File: config.mk
export PLATFORM = ihp-sg13g2
export DESIGN_NAME = gray_to_binary_tracker_flat
export DESIGN_NICKNAME = d
export VERILOG_FILES = /design/src/rtl/gray_to_binary_tracker_if.sv /design/src/rtl/gray_to_binary_tracker.sv /design/src/flat_wrapper.sv
export SDC_FILE = /design/constraint.sdc
export NUM_CORES = 1
export LEC_CHECK = 0
export ABC_AREA = 0
export BUFFER_PORTS_ARGS = -buffer_cell sg13g2_buf_2
export CELL_PAD_IN_SITES_DETAIL_PLACEMENT = 0
export CELL_PAD_IN_SITES_GLOBAL_PLACEMENT = 1
export CORE_MARGIN = 25
export CORE_UTILIZATION = 45
export DETAILED_ROUTE_END_ITERATION = 8
export PLACE_DENSITY_LB_ADDON = 0.1
export SYNTH_ARGS = -nofsm -noshare
export SYNTH_HDL_FRONTEND = slang
export SYNTH_SLANG_ARGS = --single-unit
File: constraint.sdc
create_clock -name clk -period 1.45 [get_ports clk]
set_input_delay 0 -clock clk [delete_from_list [all_inputs] [get_ports clk]]
set_output_delay 0 -clock clk [all_outputs]
set_load 0.02 [all_outputs]
File: src/rtl/gray_to_binary_tracker_if.sv
// Port bundle for gray_to_binary_tracker: enable/clear controls, Gray input, decoded outputs.
// err_cnt exists only when GRAY_ERR_CNT_EN is defined.
interface gray_to_binary_tracker_if #(parameter int WIDTH = 4);
  logic             en;
  logic             clr_err;
  logic [WIDTH-1:0] gray_in;
  logic [WIDTH-1:0] bin_out;
  logic             bin_valid;
  logic             step_pulse;
  logic [WIDTH-1:0] delta;
  logic             err_pulse;
  logic             err_sticky;
`ifdef GRAY_ERR_CNT_EN
  logic [7:0]       err_cnt;
`endif

  modport master (
`ifdef GRAY_ERR_CNT_EN
    input  err_cnt,
`endif
    output en, clr_err, gray_in,
    input  bin_out, bin_valid, step_pulse, delta, err_pulse, err_sticky
  );

  modport slave (
`ifdef GRAY_ERR_CNT_EN
    output err_cnt,
`endif
    input  en, clr_err, gray_in,
    output bin_out, bin_valid, step_pulse, delta, err_pulse, err_sticky
  );
endinterface

File: src/rtl/gray_to_binary_tracker.sv
// Synchronises an asynchronous Gray count, decodes it and classifies each change as a legal
// one-code step or an illegal jump. Optional error counter enabled by GRAY_ERR_CNT_EN.
module gray_to_binary_tracker #(
  parameter int WIDTH       = 4,
  parameter int SYNC_STAGES = 2
) (
  input  logic                 clk,
  input  logic                 rst_n,
  gray_to_binary_tracker_if.slave bus
);
  localparam int CW = $clog2(SYNC_STAGES + 1);

  typedef enum logic [1:0] {FILL, BASE, RUN} state_t;

  logic [WIDTH-1:0] sync_reg [SYNC_STAGES];
  logic [WIDTH-1:0] g_sync;
  logic [WIDTH-1:0] bin_new;
  logic [WIDTH-1:0] diff;

  state_t           state_reg, state_next;
  logic [CW-1:0]    fill_cnt_reg, fill_cnt_next;
  logic [WIDTH-1:0] g_prev_reg, g_prev_next;
  logic [WIDTH-1:0] bin_out_reg, bin_out_next;
  logic [WIDTH-1:0] delta_reg, delta_next;
  logic             valid_reg, valid_next;
  logic             step_reg, step_next;
  logic             err_reg, err_next;
  logic             sticky_reg, sticky_next;

  always_ff @(posedge clk or negedge rst_n) begin
    if (!rst_n) begin
      for (int i = 0; i < SYNC_STAGES; i++) sync_reg[i] <= '0;
    end else begin
      sync_reg[0] <= bus.gray_in;
      for (int i = 1; i < SYNC_STAGES; i++) sync_reg[i] <= sync_reg[i-1];
    end
  end

  assign g_sync = sync_reg[SYNC_STAGES-1];

  // Each binary bit is the XOR of all Gray bits at and above it.
  genvar gi;
  generate
    for (gi = 0; gi < WIDTH; gi++) begin : g_decode
      assign bin_new[gi] = ^g_sync[WIDTH-1:gi];
    end
  endgenerate

  assign diff = g_sync ^ g_prev_reg;

  always_ff @(posedge clk or negedge rst_n) begin
    if (!rst_n) begin
      state_reg    <= FILL;
      fill_cnt_reg <= '0;
      g_prev_reg   <= '0;
      bin_out_reg  <= '0;
      delta_reg    <= '0;
      valid_reg    <= 1'b0;
      step_reg     <= 1'b0;
      err_reg      <= 1'b0;
      sticky_reg   <= 1'b0;
    end else begin
      state_reg    <= state_next;
      fill_cnt_reg <= fill_cnt_next;
      g_prev_reg   <= g_prev_next;
      bin_out_reg  <= bin_out_next;
      delta_reg    <= delta_next;
      valid_reg    <= valid_next;
      step_reg     <= step_next;
      err_reg      <= err_next;
      sticky_reg   <= sticky_next;
    end
  end

  always_comb begin
    state_next    = state_reg;
    fill_cnt_next = fill_cnt_reg;
    g_prev_next   = g_prev_reg;
    bin_out_next  = bin_out_reg;
    valid_next    = valid_reg;
    step_next     = 1'b0;
    err_next      = 1'b0;
    delta_next    = '0;
    sticky_next   = sticky_reg & ~bus.clr_err;
    if (!bus.en) begin
      state_next    = FILL;
      fill_cnt_next = '0;
      valid_next    = 1'b0;
    end else begin
      case (state_reg)
        FILL: begin
          // Wait until the sync chain holds only post-enable samples.
          if (fill_cnt_reg == CW'(SYNC_STAGES - 1)) begin
            fill_cnt_next = '0;
            state_next    = BASE;
          end else begin
            fill_cnt_next = fill_cnt_reg + 1'b1;
          end
        end
        BASE: begin
          g_prev_next  = g_sync;
          bin_out_next = bin_new;
          valid_next   = 1'b1;
          state_next   = RUN;
        end
        RUN: begin
          if (diff != '0) begin
            g_prev_next  = g_sync;
            bin_out_next = bin_new;
            delta_next   = bin_new - bin_out_reg;
            if ((diff & (diff - 1'b1)) == '0) begin
              step_next = 1'b1;
            end else begin
              err_next    = 1'b1;
              sticky_next = 1'b1;
            end
          end
        end
        default: state_next = FILL;
      endcase
    end
  end

  assign bus.bin_out    = bin_out_reg;
  assign bus.bin_valid  = valid_reg;
  assign bus.step_pulse = step_reg;
  assign bus.delta      = delta_reg;
  assign bus.err_pulse  = err_reg;
  assign bus.err_sticky = sticky_reg;

`ifdef GRAY_ERR_CNT_EN
  logic [7:0] err_cnt_reg, err_cnt_next;

  // A new error takes priority over clr_err and restarts the count at one.
  always_comb begin
    err_cnt_next = err_cnt_reg;
    if (err_next) begin
      if (bus.clr_err)               err_cnt_next = 8'd1;
      else if (err_cnt_reg != 8'hFF) err_cnt_next = err_cnt_reg + 8'd1;
    end else if (bus.clr_err) begin
      err_cnt_next = '0;
    end
  end

  always_ff @(posedge clk or negedge rst_n) begin
    if (!rst_n) err_cnt_reg <= '0;
    else        err_cnt_reg <= err_cnt_next;
  end

  assign bus.err_cnt = err_cnt_reg;
`endif
endmodule
File: src/flat_wrapper.sv
// flat-port wrapper written by rule: the top's interface ports become plain ports
module gray_to_binary_tracker_flat 
#(
  parameter int WIDTH       = 4,
  parameter int SYNC_STAGES = 2
)
  (clk, rst_n, bus_en, bus_clr_err, bus_gray_in, bus_bin_out, bus_bin_valid, bus_step_pulse, bus_delta, bus_err_pulse, bus_err_sticky);
  gray_to_binary_tracker_if #(.WIDTH(WIDTH)) bus_i ();
  input  logic clk;
  input  logic rst_n;
  input wire logic [$bits(bus_i.en)-1:0] bus_en;
  input wire logic [$bits(bus_i.clr_err)-1:0] bus_clr_err;
  input wire logic [$bits(bus_i.gray_in)-1:0] bus_gray_in;
  output wire logic [$bits(bus_i.bin_out)-1:0] bus_bin_out;
  output wire logic [$bits(bus_i.bin_valid)-1:0] bus_bin_valid;
  output wire logic [$bits(bus_i.step_pulse)-1:0] bus_step_pulse;
  output wire logic [$bits(bus_i.delta)-1:0] bus_delta;
  output wire logic [$bits(bus_i.err_pulse)-1:0] bus_err_pulse;
  output wire logic [$bits(bus_i.err_sticky)-1:0] bus_err_sticky;
  assign bus_i.en = bus_en;
  assign bus_i.clr_err = bus_clr_err;
  assign bus_i.gray_in = bus_gray_in;
  assign bus_bin_out = bus_i.bin_out;
  assign bus_bin_valid = bus_i.bin_valid;
  assign bus_step_pulse = bus_i.step_pulse;
  assign bus_delta = bus_i.delta;
  assign bus_err_pulse = bus_i.err_pulse;
  assign bus_err_sticky = bus_i.err_sticky;
  gray_to_binary_tracker #(.WIDTH(WIDTH), .SYNC_STAGES(SYNC_STAGES)) u_core (.clk(clk), .rst_n(rst_n), .bus(bus_i));
endmodule
==> results_dict.tcl <==
set metrics [dict create \
    status "finished clean" \
    grt.total_usage_pct 3.442 \
    crit_type "reg2reg" \
    worstMarginPinSlew_ns 0.2809 \
    ir_drop_mv 2.715 \
    cellLeakagePower_nw 133.0 \
    tap_cells 0 \
    cts-root-buf "buf_2" \
    synth-main-ff-cell "dfrbpq_1" \
    numCtsBuffers 5 \
    slew_violations 0 \
    via_per_inst 6.008 \
    rows 17 \
    synth_area_leader_cell "dfrbpq_1" \
    synth.most_common_cell "dfrbpq_1" \
    cts.clk_slew.worst_paths_ns 0.07 \
    start_util_pct 48.31 \
    grt_max_degree 9 \
    sw_frac_of_total_pct 24.60 \
    fmax_mhz 790.3 \
    ctsResizeCount 0 \
    clock_latency_ns 0.20 \
    critPathRequiredTime_ns 1.53 \
    first_iter_violations 52 \
    antennaDiodeCount 0 \
    cts_max_level 2 \
    slowest_delay_ns 0.28 \
    dp_hpwl_microns 2397 \
    place.gp.congestion 0.5117 \
    fin_crit_sh_pct 87.26 \
    die_w_microns 118.3 \
    synth_nets 105 \
    design.core.area_sq_um 4349 \
    die_h_microns 118.3 \
    ys_ff_latch 27 \
    drt-pass1-iter-count 4 \
    maxCapViolCount 0 \
    antenna_found_initial 0 \
    ant_nets 0 \
    timing.hold.ws_ns 0.02234 \
    ys_warn_count 1 \
    relSlewSlack_pct 88.80 \
    setup_viol 0 \
    grt_pass1_wl_microns 5328 \
    p_int_mw 1.586 \
    syn_inst 97 \
    p_sw_mw 0.5176 \
    cp-start-kind "flop" \
    fin_worst_skew_ns 0.007035 \
    nNetsFinal 139 \
    cts.sinks 27 \
    grt_pass1_vias 852 \
    wl_metal3_microns 1531 \
    arrival_ns 1.35 \
    cp_max_fo 7 \
    synth_area_per_cell_sq_um 21.66 \
    rsz0062_at_grt "false" \
    cp_cell_sequence "xnor2_1, and3_1, a21o_2, nand2_2, mux2_1" \
    fin_crit_ns 1.265 \
    clockBufferDepth 2 \
    netlist_area_sq_um 2101 \
    pwr_density_cell_nw_per_um2 863.3 \
    wirelength_metal2_microns 1654 \
    yosys-top-cells-area "dfrbpq_1, mux2_1, xnor2_1" \
    drc 0 \
    post-cts-setup-buffers 0 \
    vias 781 \
    hold_class "in2async" \
    synthTopCellsByCount "dfrbpq_1, xnor2_1, mux2_1, nand2_1" \
    wl_microns 3192 \
    synth_top_area_share_pct 62.95 \
    gr-total-overflow 0 \
    ys_seq_area_share_pct 62.95 \
    seq_power_share_pct 61.7 \
    drv_fanout 0 \
    hold_violations 0 \
    io_pins 20 \
    drive_above_1_share_pct 20.77 \
    setup_tns_ns 0 \
    end_kind "flop" \
    syn_to_final_growth_pct 15.98 \
    cpMaxStageDelayCell "dfrbpq_1" \
    cts_tree "built" \
    pwr-share-clk_pct 10.2 \
    synth.distinct_cells 22 \
    wl_metal4_microns 7 \
    combPwrFrac_pct 28.0 \
    die_area_sq_um 14000 \
    port_buffers 19 \
    wl_per_cell_microns 24.55 \
]
kinds of logic after synthesis:
logic type             after synthesis  share of synthesized area [%]
buffers and inverters                6                          1.641
AND/OR/NAND/NOR                     28                          11.49
XOR/XNOR                            13                          8.981
AO/OA/AOI/OAI                       14                          7.080
flip-flops                          27                          62.95
multiplexers                         9                          7.859
metrics by stage:
stage	std cells	setup slack, ns	utilization, %	area (sq um)	total power, mW
5_1_grt	130	0.07378	56.03	2437	2.223
6_report	130	0.1847	56.03	2437	2.104
3_3_place_gp	118	0.2307	52.61	2288	1.889
3_5_place_dp	118	0.2175	52.61	2288	1.904
2_1_floorplan	97	0.3820	-	2101	1.741
4_1_cts	130	0.1833	56.03	2437	2.120
cells in the final DEF, fill, tap and decap left out, types with 2 or more instances in the layout:
master | synthesis | routed
a21oi_1 | 3 | 3
a221oi_1 | 2 | 2
and3_1 | 2 | 2
buf_1 | 1 | 3
buf_2 | 0 | 24
dfrbpq_1 | 27 | 27
dlygate4sd3_1 | 0 | 6
inv_1 | 5 | 6
mux2_1 | 8 | 8
nand2_1 | 8 | 8
nand2b_1 | 4 | 4
nor2_1 | 6 | 6
nor2b_1 | 3 | 3
nor3_1 | 2 | 2
o21ai_1 | 6 | 6
xnor2_1 | 10 | 10
xor2_1 | 3 | 3
final timing paths:
path / from / to / slack, ns / cells after the start
max: u_core.g_sync[1] / u_core.g_prev_reg[0] / 0.18 / 5
min: rst_n / u_core.fill_cnt_reg[0] / 0.02 / 1
max reg2reg: u_core.g_sync[1] / u_core.g_prev_reg[0] / 0.18 / 5
min reg2reg: u_core.sync_reg[4] / u_core.g_sync[0] / 0.20 / 0
max in group asynchronous: rst_n / u_core.bus.delta[2] / 1.13 / 2
min in group clk: u_core.sync_reg[4] / u_core.g_sync[0] / 0.20 / 0
cell type report:
type                    instances  area (sq um)
multi-input cells              64         743.9
clock buffers                   5         45.36
repair buffers                 28         292.1
inverters                       5         27.22
fillers                       237          1912
clock inverters                 1         5.443
flip-flops and latches         27          1323
layer usage:
layer,track usage (%),part of all wire [%]
Metal3,5.863,48
Metal5,0,0
Metal2,8.150,52
Metal4,0,0.22
repair_timing:
action	4_1_cts	5_1_grt
endpoints found under the setup margin	0	0
hold buffers	6	0
hold endpoints to repair	9	0
critical path, delay by kind of cell, from the launching register on:
kind                      cells  cell delay [ns]
and+or+nand+nor               2             0.32
DFF                           1             0.28
xor gates and xnor gates      1             0.25
muxes                         1             0.17
AOI/OAI and AO/OA             1             0.13
power groups by stage:
stage	clock network (mW)	registers [mW]	logic (mW)
after floorplan	0	1.34	0.400
after global placement	0	1.32	0.573
after detailed placement	0	1.32	0.584
after CTS	0.225	1.30	0.598
after global routing	0.251	1.31	0.657
final	0.215	1.30	0.590
No activity file was read; power rests on OpenSTA's default activity.
